### config.mk
export PLATFORM = asap7
export DESIGN_NAME = soc_uart_rx
export DESIGN_NICKNAME = d
export VERILOG_FILES = /design/src/rtl/soc_uart_pkg.sv /design/src/rtl/soc_sync_2ff.sv /design/src/rtl/soc_uart_rx.sv
export SDC_FILE = /design/constraint.sdc
export NUM_CORES = 1
export LEC_CHECK = 0
export BUFFER_PORTS_ARGS = -buffer_cell BUFx2_ASAP7_75t_R
export CAP_MARGIN = 25
export CORE_MARGIN = 1
export CORE_UTILIZATION = 40
export CORNER = TC
export CTS_CLUSTER_DIAMETER = 50
export DETAILED_ROUTE_END_ITERATION = 12
export GPL_ROUTABILITY_DRIVEN = 0
export GPL_TIMING_DRIVEN = 0
export PLACE_DENSITY_LB_ADDON = 0.12
export SETUP_SLACK_MARGIN = 15.0
export SLEW_MARGIN = 20
export SYNTH_ARGS = -nofsm -noshare
export SYNTH_HDL_FRONTEND = slang
export SYNTH_HIERARCHICAL = 1
export SYNTH_MINIMUM_KEEP_SIZE = 0
export SYNTH_SLANG_ARGS = --single-unit
### constraint.sdc
# times in ps, capacitances in fF
create_clock -name uart_clk -period 420 [get_ports uart_clk]
set_input_delay 42 -clock uart_clk [delete_from_list [all_inputs] [get_ports uart_clk]]
set_output_delay 42 -clock uart_clk [all_outputs]
set_load 2 [all_outputs]
### src/rtl/soc_uart_pkg.sv
// soc_uart_pkg
//   Shared definitions for the UART receive path: default frame geometry and
//   the receiver FSM state encoding.
//   Optional feature macro: SOC_UART_RX_PARITY_EN (adds the PARITY state).
package soc_uart_pkg;

  localparam int DEFAULT_DATA_BITS  = 8;
  localparam int DEFAULT_OVERSAMPLE = 16;

  typedef enum logic [2:0] {
    ST_IDLE      = 3'd0,
    ST_START     = 3'd1,
    ST_DATA      = 3'd2,
`ifdef SOC_UART_RX_PARITY_EN
    ST_PARITY    = 3'd3,
`endif
    ST_STOP      = 3'd4,
    ST_WAIT_IDLE = 3'd5
  } rx_state_t;

endpackage

### src/rtl/soc_sync_2ff.sv
// soc_sync_2ff
//   Two-flop synchronizer for a single asynchronous level.
//   Ports:
//     clk  - destination clock
//     rst  - synchronous active-high reset, loads RST_VAL into both flops
//     d    - asynchronous input
//     q    - synchronized output (two clk cycles of latency)
module soc_sync_2ff #(
  parameter logic RST_VAL = 1'b1
) (
  input  logic clk,
  input  logic rst,
  input  logic d,
  output logic q
);

  logic meta;

  always_ff @(posedge clk) begin
    if (rst) begin
      meta <= RST_VAL;
      q    <= RST_VAL;
    end else begin
      meta <= d;
      q    <= meta;
    end
  end

endmodule

### src/rtl/soc_uart_rx.sv
// soc_uart_rx
//   Oversampling UART receiver with a one-entry holding register.
//   Optional feature macro: SOC_UART_RX_PARITY_EN (even parity bit after data).
//   Ports:
//     uart_clk    - OVERSAMPLE x baud clock, sole clock
//     rst         - synchronous active-high reset
//     rx          - asynchronous serial line, idle high
//     rx_data     - received word, stable while rx_valid
//     rx_valid    - rx_data holds an unconsumed word
//     rx_ready    - consumer takes rx_data in a cycle with rx_valid
//     frame_err   - one-cycle pulse, stop bit sampled low
//     overrun_err - one-cycle pulse, completed word dropped (holding reg full)
//     parity_err  - one-cycle pulse, parity mismatch (0 without parity)
//
//   state      | meaning
//   -----------+-------------------------------------------------------
//   IDLE       | line idle, waiting for rx_s low
//   START      | wait half a bit, re-check start bit (glitch reject)
//   DATA       | sample one data bit every OVERSAMPLE cycles, LSB first
//   PARITY     | sample parity bit and record mismatch (macro only)
//   STOP       | sample stop bit, deliver word or flag framing error
//   WAIT_IDLE  | after a framing error, wait for line to return high
module soc_uart_rx
  import soc_uart_pkg::*;
#(
  parameter int DATA_BITS  = DEFAULT_DATA_BITS,
  parameter int OVERSAMPLE = DEFAULT_OVERSAMPLE
) (
  input  logic                 uart_clk,
  input  logic                 rst,
  input  logic                 rx,
  output logic [DATA_BITS-1:0] rx_data,
  output logic                 rx_valid,
  input  logic                 rx_ready,
  output logic                 frame_err,
  output logic                 overrun_err,
  output logic                 parity_err
);

  localparam int CW = $clog2(OVERSAMPLE);
  localparam int BW = $clog2(DATA_BITS + 1);
  localparam logic [CW-1:0] CYC_HALF = CW'(OVERSAMPLE / 2 - 1);
  localparam logic [CW-1:0] CYC_LAST = CW'(OVERSAMPLE - 1);
  localparam logic [BW-1:0] BIT_LAST = BW'(DATA_BITS - 1);

  rx_state_t            state;
  rx_state_t            state_nxt;
  logic                 rx_s;
  logic [CW-1:0]        cyc_cnt;
  logic [BW-1:0]        bit_cnt;
  logic [DATA_BITS-1:0] shift_q;

  logic cyc_half;
  logic cyc_last;
  logic bit_last;

  logic cnt_clr;
  logic bit_clr;
  logic shift_en;
  logic stop_ok;
  logic stop_bad;
  logic frame_good;
`ifdef SOC_UART_RX_PARITY_EN
  logic par_cap;
  logic par_bad;
`endif

  soc_sync_2ff #(
    .RST_VAL (1'b1)
  ) u_sync (
    .clk (uart_clk),
    .rst (rst),
    .d   (rx),
    .q   (rx_s)
  );

  assign cyc_half = (cyc_cnt == CYC_HALF);
  assign cyc_last = (cyc_cnt == CYC_LAST);
  assign bit_last = (bit_cnt == BIT_LAST);

  always_ff @(posedge uart_clk) begin
    if (rst) begin
      state <= ST_IDLE;
    end else begin
      state <= state_nxt;
    end
  end

  always_comb begin
    state_nxt = state;
    case (state)
      ST_IDLE: begin
        if (!rx_s) state_nxt = ST_START;
      end
      ST_START: begin
        if (cyc_half) state_nxt = rx_s ? ST_IDLE : ST_DATA;
      end
      ST_DATA: begin
        if (cyc_last && bit_last) begin
`ifdef SOC_UART_RX_PARITY_EN
          state_nxt = ST_PARITY;
`else
          state_nxt = ST_STOP;
`endif
        end
      end
`ifdef SOC_UART_RX_PARITY_EN
      ST_PARITY: begin
        if (cyc_last) state_nxt = ST_STOP;
      end
`endif
      ST_STOP: begin
        if (cyc_last) state_nxt = rx_s ? ST_IDLE : ST_WAIT_IDLE;
      end
      ST_WAIT_IDLE: begin
        if (rx_s) state_nxt = ST_IDLE;
      end
      default: state_nxt = ST_IDLE;
    endcase
  end

  // Counter and sampling strobes. The cycle counter free-runs inside a bit
  // period and is cleared at each sample point, so OVERSAMPLE need not be a
  // power of two.
  always_comb begin
    cnt_clr  = 1'b0;
    bit_clr  = 1'b0;
    shift_en = 1'b0;
    stop_ok  = 1'b0;
    stop_bad = 1'b0;
`ifdef SOC_UART_RX_PARITY_EN
    par_cap  = 1'b0;
`endif
    case (state)
      ST_IDLE: begin
        cnt_clr = 1'b1;
        bit_clr = 1'b1;
      end
      ST_START: begin
        if (cyc_half) begin
          cnt_clr = 1'b1;
          bit_clr = 1'b1;
        end
      end
      ST_DATA: begin
        if (cyc_last) begin
          cnt_clr  = 1'b1;
          shift_en = 1'b1;
        end
      end
`ifdef SOC_UART_RX_PARITY_EN
      ST_PARITY: begin
        if (cyc_last) begin
          cnt_clr = 1'b1;
          par_cap = 1'b1;
        end
      end
`endif
      ST_STOP: begin
        if (cyc_last) begin
          cnt_clr  = 1'b1;
          stop_ok  = rx_s;
          stop_bad = ~rx_s;
        end
      end
      default: begin
        cnt_clr = 1'b1;
      end
    endcase
  end

  always_ff @(posedge uart_clk) begin
    if (rst) begin
      cyc_cnt <= '0;
      bit_cnt <= '0;
      shift_q <= '0;
    end else begin
      if (cnt_clr) begin
        cyc_cnt <= '0;
      end else begin
        cyc_cnt <= cyc_cnt + 1'b1;
      end
      if (bit_clr) begin
        bit_cnt <= '0;
      end else if (shift_en) begin
        bit_cnt <= bit_cnt + 1'b1;
      end
      if (shift_en) begin
        shift_q <= {rx_s, shift_q[DATA_BITS-1:1]};
      end
    end
  end

`ifdef SOC_UART_RX_PARITY_EN
  // Mismatch is held until the stop bit so that a framing error can take
  // precedence and only one error pulse is produced per frame.
  always_ff @(posedge uart_clk) begin
    if (rst) begin
      par_bad    <= 1'b0;
      parity_err <= 1'b0;
    end else begin
      if (bit_clr) begin
        par_bad <= 1'b0;
      end else if (par_cap) begin
        par_bad <= rx_s ^ (^shift_q);
      end
      parity_err <= stop_ok & par_bad;
    end
  end

  assign frame_good = stop_ok & ~par_bad;
`else
  assign parity_err = 1'b0;
  assign frame_good = stop_ok;
`endif

  // A consume in the completion cycle frees the holding register, so the new
  // word is loaded instead of being counted as an overrun.
  always_ff @(posedge uart_clk) begin
    if (rst) begin
      rx_data     <= '0;
      rx_valid    <= 1'b0;
      frame_err   <= 1'b0;
      overrun_err <= 1'b0;
    end else begin
      frame_err   <= stop_bad;
      overrun_err <= frame_good & rx_valid & ~rx_ready;
      if (frame_good && (!rx_valid || rx_ready)) begin
        rx_data  <= shift_q;
        rx_valid <= 1'b1;
      end else if (rx_valid && rx_ready) begin
        rx_valid <= 1'b0;
      end
    end
  end

endmodule

==> flow_metrics.env, run 1 <==
export IMPL_start_util=0.4146
export IMPL_slowest_delay_ps=72
export IMPL_crit_path_frequent_cell="OR4x1"
export IMPL_nNetsFinal=184
export IMPL_ys_seq_area_frac=0.4498
export IMPL_whs_ps=7.806
export IMPL_fillCellCount=271
export IMPL_synth_cell_area_um2=20.75
export IMPL_hp_start="rst"
export IMPL_via_per_inst=5.433
export IMPL_ir_drop_uv=1295
export IMPL_design_area_um2=24.17
export IMPL_required_ps=457
export IMPL_timing_fmax_mhz=3326
export IMPL_rows=26
export IMPL_leakage_nw=22.92
export IMPL_register_area_um2=9.331
export IMPL_rsz0062_at_grt="no"
export IMPL_cp_start_kind="flop"
export IMPL_drc=0
export IMPL_wirelength_um=304
export IMPL_drt_m2_wl_um=136
export IMPL_grt_first_pass_wirelength_um=519
export IMPL_setup_viol=0
export IMPL_cap_viol_max_count=0
export IMPL_die_area_um2=84.66
export IMPL_die_h_um=9.201
export IMPL_clockRootBuffer="BUFx2"
export IMPL_finalMaxSlewViolations=0
export IMPL_area_delta_synth_final_pct=16.52
export IMPL_max_slew_margin_rel=0.8131
export IMPL_firstDrtPassIters=3
export IMPL_m3_length_um=139
export IMPL_run_status="finished, final reports clean"
export IMPL_hold_buffers=0
export IMPL_setup_worst_path_start="cyc_cnt[0]"
export IMPL_grt_pass1_vias=1236
export IMPL_crit_chain="OR4x1 -> OR4x1 -> BUFx6f -> OR3x1 -> XNOR2x1 -> NOR2x2"
export IMPL_yosysUniqueCellTypes=28
export IMPL_ctsResizeCount=0
export IMPL_crit_path_top_delay_cell="DFFHQNx1"
export IMPL_cts_max_level=2
export IMPL_synth_warning_count=33
export IMPL_drt_initial_drc_count=25
export IMPL_wl_per_cell_um=1.305
export IMPL_cts_setup_buffers=0
export IMPL_power_w=0.0001871
export IMPL_crit_reg2reg_launch="cyc_cnt[0]"
export IMPL_cp_max_fo=10
export IMPL_skew_ps=4.815
export IMPL_drive_gt1_frac=0.3646
export IMPL_syn_num_nets=163
export IMPL_tightest_slew_ps=59.80
export IMPL_endpoint_kind="flop"
export IMPL_cts_buffer_depth=2
export IMPL_period_needed_ps=300.7
export IMPL_ios=16
export IMPL_finalSetupTns_ps=0
export IMPL_die_w_um=9.201
export IMPL_clkTransAtPathRegs_ps=30
export IMPL_syn_avg_cell_area_um2=0.1305
export IMPL_worstSkewPairLatency_ps=51
export IMPL_cts_tree="done"
export IMPL_antenna_cells=0
export IMPL_highest_layer="M5"
export IMPL_post_dp_cell_area_um2=23.28
export IMPL_track_usage=0.04749
export IMPL_coreArea_um2=50.04
export IMPL_post_route_period_util=0.7159
export IMPL_hold_viol=0
export IMPL_power_density_nw_per_um2=7738
export IMPL_grt_max_degree=11
export IMPL_numCtsBuffers=5
export IMPL_multiInputGateArea_um2=9.331
export IMPL_routed_via_count=1266
export IMPL_critPathArrivalTime_ps=338
export IMPL_gr_total_overflow=0
export IMPL_dpl_hpwl_um=231.9
export IMPL_port_buffers=14
export IMPL_critPathKind="reg -> reg"
export IMPL_cts_sinks=32
export IMPL_synth_seq_cells=32
export IMPL_ant_nets=0
export IMPL_synthCells=159
export IMPL_hp_class="in -> reg"
export IMPL_m4_length_um=15
-- where the power goes --
part           switching [W]  internal, W
Sequential        0.00000340    0.0000933
Combinational      0.0000130    0.0000109
Clock              0.0000302    0.0000362
-- final timing paths --
path              slack, ps  depth (start not counted)          to
hold / removal            8                          3    u_sync/q
setup / recovery        119                          6  bit_cnt[2]
setup reg to reg        119                          6  bit_cnt[2]
hold reg to reg          49                          1    u_sync/q
-- per-stage QoR --
stage,util,worst slack [ps],std cells
2_1_floorplan,-,138.2,159
3_3_place_gp,0.4653,126.8,225
3_5_place_dp,0.4653,120.7,225
4_1_cts,0.4831,119.1,233
5_1_grt,0.4831,111.9,233
6_report,0.4831,119.3,233
-- critical path, delay by kind of cell (launching register included) --
family        cells  cell delay, ps
buf+inv           1              27
xor+xnor          1              30
simple gates      4             156
flops             1              72
-- flip-flops by register name, indices dropped and copies added, names as in the netlist --
name         count
state            3
u_sync/meta      1
u_sync/q         1
rx_data          8
frame_err        1
shift_q          8
bit_cnt          4
rx_valid         1
cyc_cnt          4
overrun_err      1
-- layout make-up --
| class | count | share of cell area |
|---|---|---|
| Sequential cell | 32 | 0.3860 |
| Multi-Input combinational cell | 88 | 0.3860 |
| Tap cell | 52 | 0.06273 |
| Inverter | 29 | 0.05308 |
| Timing Repair Buffer | 14 | 0.04222 |
| Clock buffer | 8 | 0.03679 |
| Buffer | 9 | 0.03136 |
| Tie cell | 1 | 0.001809 |
-- cells in the mapped netlist --
cell	count	area share
OR5x1	2	0.011
OR4x1	5	0.025
AND3x1	4	0.017
OR3x1	6	0.025
BUFx3	2	0.0084
OR2x6	1	0.0084
AOI21x1	1	0.0056
NOR2x2	1	0.0070
OA211x2	18	0.10
XOR2x2	2	0.015
BUFx2	6	0.021
INVx1	28	0.059
NAND2x2	1	0.0070
AO22x1	1	0.0063
XNOR2x2	2	0.015
XNOR2x1	1	0.0084
AND2x2	3	0.013
NAND2x1	20	0.084
TIELOx1	1	0.0021
OA21x2	2	0.0098
OR2x2	3	0.013
BUFx6f	1	0.0070
OAI21x1	5	0.028
INVx2	1	0.0028
AO21x1	2	0.0084
DFFHQNx1	32	0.45
AO211x2	1	0.011
NOR2x1	7	0.030
-- per-layer routing --
layer,track usage,vias up
M4,0.02092,13
M2,0.1018,658
M7,0,-
M5,0.02086,0
M1,-,553
M6,0,0
M3,0.08891,42
-- kinds of logic after synthesis --
| family | count (synthesis) | share of synthesized area |
|---|---|---|
| simple gates | 53 | 0.2396 |
| buf+inv | 38 | 0.09838 |
| flops | 32 | 0.4498 |
| compound gates | 30 | 0.1708 |
| xor+xnor | 5 | 0.03935 |
| other cells | 1 | 0.002108 |
-- cells in the final DEF (no fill, tap or decap), drive strengths merged, types with 5 or more instances in the layout --
master,n
BUF,31
DFFHQN,32
INV,29
NAND2,21
NOR2,8
OA211,18
OAI21,5
OR3,6
OR4,5
No activity file was read; power rests on OpenSTA's default activity.
==> run 2, diff against run 1 <==
--- a/config.mk
+++ b/config.mk
@@ -5,6 +5,7 @@
 export SDC_FILE = /design/constraint.sdc
 export NUM_CORES = 1
 export LEC_CHECK = 0
+export ABC_AREA = 1
 export BUFFER_PORTS_ARGS = -buffer_cell BUFx2_ASAP7_75t_R
 export CAP_MARGIN = 25
 export CORE_MARGIN = 1
==> constraint.sdc (replaced) <==
# times in ps, capacitances in fF
create_clock -name uart_clk -period 290 [get_ports uart_clk]
set_input_delay 29 -clock uart_clk [delete_from_list [all_inputs] [get_ports uart_clk]]
set_output_delay 29 -clock uart_clk [all_outputs]
set_load 2 [all_outputs]
==> run 2 against run 1 <==
  * Utilization decreased by 0.82 points
  * Sequential share of layout area down 4.5 points
  * Worst hold slack improved by 5.4 ps
  * Clock power grew 46%
  * Sequential power is 39% higher
  * Via count increased by 8.9%
  * Flip-flop and latch count unchanged
  * Critical endpoint is now rx_data[0]
==> flow_metrics.env, run 2 <==
export IMPL_cp_start_kind="flop"
export IMPL_start_util=0.4083
export IMPL_cap_viol_max_count=0
export IMPL_die_h_um=9.665
export IMPL_synthTopCellsByArea="DFFHQNx1, OA21x2, OAI21x1"
export IMPL_gr_total_overflow=0
export IMPL_hp_class="in -> reg"
export IMPL_synth_top_area_frac=0.3970
export IMPL_fillCellCount=304
export IMPL_finalSetupTns_ps=0
export IMPL_ctsResizeCount=0
export IMPL_tightest_slew_ps=63.30
export IMPL_synth_comb_area_leader="simple AND/OR/NAND/NOR gates"
export IMPL_ir_drop_uv=2817
export IMPL_power_density_nw_per_um2=9859
export IMPL_nNetsFinal=212
export IMPL_die_area_um2=93.41
export IMPL_routed_via_count=1379
export IMPL_layout_common_cells="INVx1, DFFHQNx1, BUFx2, OA21x2"
export IMPL_max_slew_margin_rel=0.8022
export IMPL_grt_first_pass_wirelength_um=571
export IMPL_coreArea_um2=57.56
export IMPL_area_delta_synth_final_pct=16.31
export IMPL_grt_pass1_vias=1386
export IMPL_clkTransAtPathRegs_ps=31
export IMPL_synth_fa_ha_area_frac=0
export IMPL_synth_xor_area_frac=0
export IMPL_via_per_inst=5.204
export IMPL_syn_avg_cell_area_um2=0.1284
export IMPL_port_buffers=14
export IMPL_drt_initial_drc_count=9
export IMPL_rrSetupSlack_ps=39
export IMPL_m4_length_um=18
export IMPL_timing_fmax_mhz=3981
export IMPL_setup_ws_ps=38.80
export IMPL_setup_viol=0
export IMPL_setup_worst_path_start="cyc_cnt[0]"
export IMPL_m3_length_um=163
export IMPL_ant_nets=0
export IMPL_endpoint_kind="flop"
export IMPL_skew_ps=4.838
export IMPL_required_ps=328
export IMPL_firstDrtPassIters=2
export IMPL_leakage_nw=26.57
export IMPL_post_route_period_util=0.8662
export IMPL_period_needed_ps=251.2
export IMPL_synth_seq_cells=32
export IMPL_dpl_hpwl_um=257.9
export IMPL_critPathKind="reg -> reg"
export IMPL_critPathArrivalTime_ps=289
export IMPL_r2r_cells=7
export IMPL_cts_sinks=32
export IMPL_synth_cell_area_um2=23.50
export IMPL_synthFlopType="DFFHQNx1"
export IMPL_numCtsBuffers=5
export IMPL_synth_simple_area_share=0.2928
export IMPL_async_flop_share=0
export IMPL_ios=16
export IMPL_die_w_um=9.665
export IMPL_rsz0062_at_grt="no"
export IMPL_rows=28
export IMPL_synthCells=183
export IMPL_synth_largest_area_cell="DFFHQNx1"
export IMPL_drc=0
export IMPL_crit_reg2reg_launch="cyc_cnt[0]"
export IMPL_syn_num_nets=187
export IMPL_yosysUniqueCellTypes=23
export IMPL_cts_buffer_depth=2
export IMPL_crit_path_end="rx_data[0]"
export IMPL_synth_compound_area_share=0.2041
export IMPL_drt_m2_wl_um=132
export IMPL_pre_cts_slack_ps=39.17
export IMPL_worstSkewPairLatency_ps=51
export IMPL_cts_tree="done"
export IMPL_cp_max_fo=10
export IMPL_grt_max_degree=11
export IMPL_synth_warning_count=33
export IMPL_r2r_end="rx_data[0]"
export IMPL_synth_common_cells="DFFHQNx1, INVx1, OA21x2"
export IMPL_wl_per_cell_um=1.234
export IMPL_cts_max_level=2
export IMPL_hold_viol=0
export IMPL_drive_gt1_frac=0.4067
export IMPL_finalMaxSlewViolations=0
export IMPL_antenna_cells=0
export IMPL_reg_top3="rx_data x8, shift_q x8"
export IMPL_hold_depth=4
export IMPL_run_status="finished, final reports clean"
export IMPL_clockRootBuffer="BUFx2"
export IMPL_track_usage=0.04994
export IMPL_ys_seq_area_frac=0.3970
export IMPL_wirelength_um=327
==> run 2: cell types whose count changed after synthesis, moves of 6 or more <==
| cell | change |
|---|---|
| AND2x2 | +6 |
| NAND2x1 | -6 |
| NOR2x2 | +10 |
| OA211x2 | -18 |
| OA21x2 | +17 |
| OAI21x1 | +9 |
==> run 2: what timing repair did <==
action	in CTS	in global routing
setup buffers	0	0
hold buffers	3	1
hold endpoints to repair	2	1
==> run 2: cells by family after synthesis <==
group,count (synthesis)
compound gates,45
buf+inv,42
flops,32
other cells,1
simple gates,63
==> run 2: through the flow <==
| stage | total power (W) | hold WS (ps) | area [um2] | cells | utilization |
|---|---|---|---|---|---|
| after detailed placement | 0.0001776 | 51.15 | 26.16 | 253 | 0.4544 |
| after global placement | 0.0001772 | 50.25 | 26.16 | 253 | 0.4544 |
| after floorplan | 0.0001741 | 33.32 | 23.50 | 183 | - |
| after CTS | 0.0002717 | 1.086 | 27.26 | 264 | 0.4737 |
| final | 0.0002695 | 13.20 | 27.34 | 265 | 0.4749 |
| after global routing | 0.0002771 | 10.21 | 27.34 | 265 | 0.4749 |
==> run 2: worst min path at each step <==
stage,start,to,slack [ps]
floorplan,rx,u_sync/meta,33
global placement,u_sync/meta,u_sync/q,50
detailed placement,u_sync/meta,u_sync/q,51
CTS,rx_ready,overrun_err,1
global route,rst,u_sync/q,10
finish,rst,u_sync/q,13
==> run 2: worst max-delay path: stages (launching register included) <==
cell and delay [ps]:
DFFHQNx1 73, NOR2x2 22, AND2x2 28, AND3x2 36
NAND2x2 20, BUFx12f 26, AND2x4 20, NOR2x2 9
==> run 2: final cells by class <==
| cell class | count | area (um2) | share of cell area |
|---|---|---|---|
| flip-flops and latches | 32 | 9.331 | 0.3413 |
| tie cells | 1 | 0.04374 | 0.001600 |
| well taps | 56 | 1.633 | 0.05973 |
| multi-input cells | 108 | 11.68 | 0.4272 |
| repair buffers | 18 | 1.312 | 0.04800 |
| inverters | 34 | 1.516 | 0.05547 |
| plain buffers | 8 | 0.9331 | 0.03413 |
| clock buffers | 8 | 0.8894 | 0.03253 |
==> run 2: layer usage <==
metal	global-route usage	part of all wire	vias to the layer above
M7	0	0	-
M6	0	0	0
M5	0.02318	0.040	0
M4	0.02358	0.055	14
M3	0.1020	0.50	36
M2	0.09504	0.40	717
M1	-	-	612
==> run 2: power breakdown <==
part           switching (W)  internal (W)  total [W]  leakage (nW)
clock network      0.0000446     0.0000525  0.0000972          1.09
logic              0.0000242     0.0000137  0.0000379          18.5
registers         0.00000174      0.000133   0.000134          7.01
==> run 3, diff against run 2 <==
--- a/config.mk
+++ b/config.mk
@@ -6,7 +6,7 @@
 export NUM_CORES = 1
 export LEC_CHECK = 0
 export ABC_AREA = 1
-export BUFFER_PORTS_ARGS = -buffer_cell BUFx2_ASAP7_75t_R
+export BUFFER_PORTS_ARGS = -buffer_cell BUFx4_ASAP7_75t_R
 export CAP_MARGIN = 25
 export CORE_MARGIN = 1
 export CORE_UTILIZATION = 40
==> run 3 against run 2 <==
  * Setup slack about the same
  * Clock power down 20%
  * Flip-flop and latch count did not move
  * Global-route usage rose by 0.18 points
  * First-iteration DRC count is 22% lower
  * Final area up 0.43%
  * Non-clock buffer count is 1 lower
==> flow_metrics.env, run 3 (synthesis results as in run 2) <==
export IMPL_run_status="finished, final reports clean"
export IMPL_port_buffers=14
export IMPL_crit_chain="NOR2x2 -> AND2x2 -> AND3x2 -> NAND2x2 -> BUFx12f -> AND2x4 -> NOR2x2"
export IMPL_cp_start_kind="flop"
export IMPL_die_h_um=9.665
export IMPL_endpoint_kind="flop"
export IMPL_clkTransAtPathRegs_ps=32
export IMPL_dpl_hpwl_um=262.8
export IMPL_ctsResizeCount=0
export IMPL_grt_pass1_vias=1479
export IMPL_period_needed_ps=251.2
export IMPL_hp_class="in -> reg"
export IMPL_cts_max_level=2
export IMPL_ios=16
export IMPL_firstDrtPassIters=2
export IMPL_gr_total_overflow=0
export IMPL_whs_ps=6.823
export IMPL_antenna_cells=0
export IMPL_power_w=0.0002503
export IMPL_finalSetupTns_ps=0
export IMPL_layout_common_cells="INVx1, DFFHQNx1, OA21x2"
export IMPL_leakage_nw=27.33
export IMPL_grt_first_pass_wirelength_um=597
export IMPL_finalMaxSlewViolations=0
export IMPL_cts_tree="done"
export IMPL_m3_length_um=171
export IMPL_numCtsBuffers=5
export IMPL_start_util=0.4083
export IMPL_timing_fmax_mhz=3981
export IMPL_post_dp_cell_area_um2=26.56
export IMPL_post_route_period_util=0.8662
export IMPL_via_per_inst=5.231
export IMPL_grt_max_degree=11
export IMPL_setup_viol=0
export IMPL_wirelength_um=330
export IMPL_rows=28
export IMPL_critPathKind="reg -> reg"
export IMPL_rsz0062_at_grt="no"
export IMPL_drive_gt1_frac=0.4038
export IMPL_coreArea_um2=57.56
export IMPL_design_area_um2=27.45
export IMPL_drt_m2_wl_um=127
export IMPL_max_slew_margin_rel=0.8020
export IMPL_ir_drop_uv=1508
export IMPL_wl_per_cell_um=1.250
export IMPL_area_delta_synth_final_pct=16.81
export IMPL_cp_top_family="simple AND/OR/NAND/NOR gates"
export IMPL_reg_top3="rx_data x8, shift_q x8"
export IMPL_crit_path_top_delay_cell="DFFHQNx1"
export IMPL_required_ps=329
export IMPL_slowest_delay_ps=73
export IMPL_tightest_slew_ps=63.35
export IMPL_clockRootBuffer="BUFx2"
export IMPL_m4_length_um=18
export IMPL_cp_max_fo=10
export IMPL_path_buf_inv=1
export IMPL_nNetsFinal=211
export IMPL_drt_initial_drc_count=7
export IMPL_cap_viol_max_count=0
export IMPL_hold_viol=0
export IMPL_die_w_um=9.665
export IMPL_crit_path_frequent_cell="NOR2x2"
export IMPL_routed_via_count=1381
export IMPL_die_area_um2=93.41
export IMPL_power_density_nw_per_um2=9118
export IMPL_track_usage=0.05176
export IMPL_worstSkewPairLatency_ps=52
export IMPL_cts_sinks=32
export IMPL_critPathArrivalTime_ps=290
export IMPL_drc=0
export IMPL_skew_ps=5.359
export IMPL_cts_buffer_depth=2
export IMPL_ant_nets=0
[run 3: cell types whose count changed in the layout (fill, tap and decap cells not counted)]
cell    previous run  this run
BUFx4f             3         4
BUFx10             2         0
BUFx2             27        12
BUFx4              0        14
INVx3              0         1
[run 3: path summary, 6_finish.rpt]
check | from | endpoint | slack [ps] | cells after the start
worst max register to register | cyc_cnt[0] | rx_data[6] | 39 | 7
worst max-delay path | cyc_cnt[0] | rx_data[6] | 39 | 7
worst min-delay path | rx_ready | overrun_err | 7 | 3
worst min register to register | u_sync/meta | u_sync/q | 49 | 1
[run 3: routing by layer]
metal / share of wire / global-route usage
M4: 0.055 / 0.02313
M5: 0.033 / 0.01987
M6: 0 / 0
M7: 0 / 0
M3: 0.52 / 0.1121
M2: 0.38 / 0.09574
[run 3: report_power, final]
part            total, W  switching, W  internal, W
logic          0.0000385     0.0000245    0.0000140
registers       0.000134    0.00000175     0.000133
clock network  0.0000774     0.0000460    0.0000314
[run 3: through the flow]
step           utilization  std cells  worst slack, ps
2_1_floorplan            -        183            54.83
3_3_place_gp        0.4615        253            41.43
3_5_place_dp        0.4615        253            37.77
4_1_cts             0.4770        264            38.72
5_1_grt             0.4770        264            28.48
6_report            0.4770        264            38.80
[run 3: timing repair]
item | in CTS | in global routing
hold endpoints to repair | 2 | 0
setup buffers | 0 | 0
hold buffers | 3 | 0
[run 3: area by class of cell]
type	count	area, um2
multi-input combinational	108	11.68
buffer	8	0.9331
inverter	34	1.516
sequential	32	9.331
timing repair buffer	17	1.648
tap	56	1.633
tie	1	0.04374
clock buffer	7	0.5978
fill	315	30.11
clock inverter	1	0.07290
[run 3: worst register-to-register path, delay by kind of cell, from the launching register on]
family	cells	stage delay (ps)
buffers and inverters	1	28
flip-flops	1	73
AND/OR/NAND/NOR	6	140
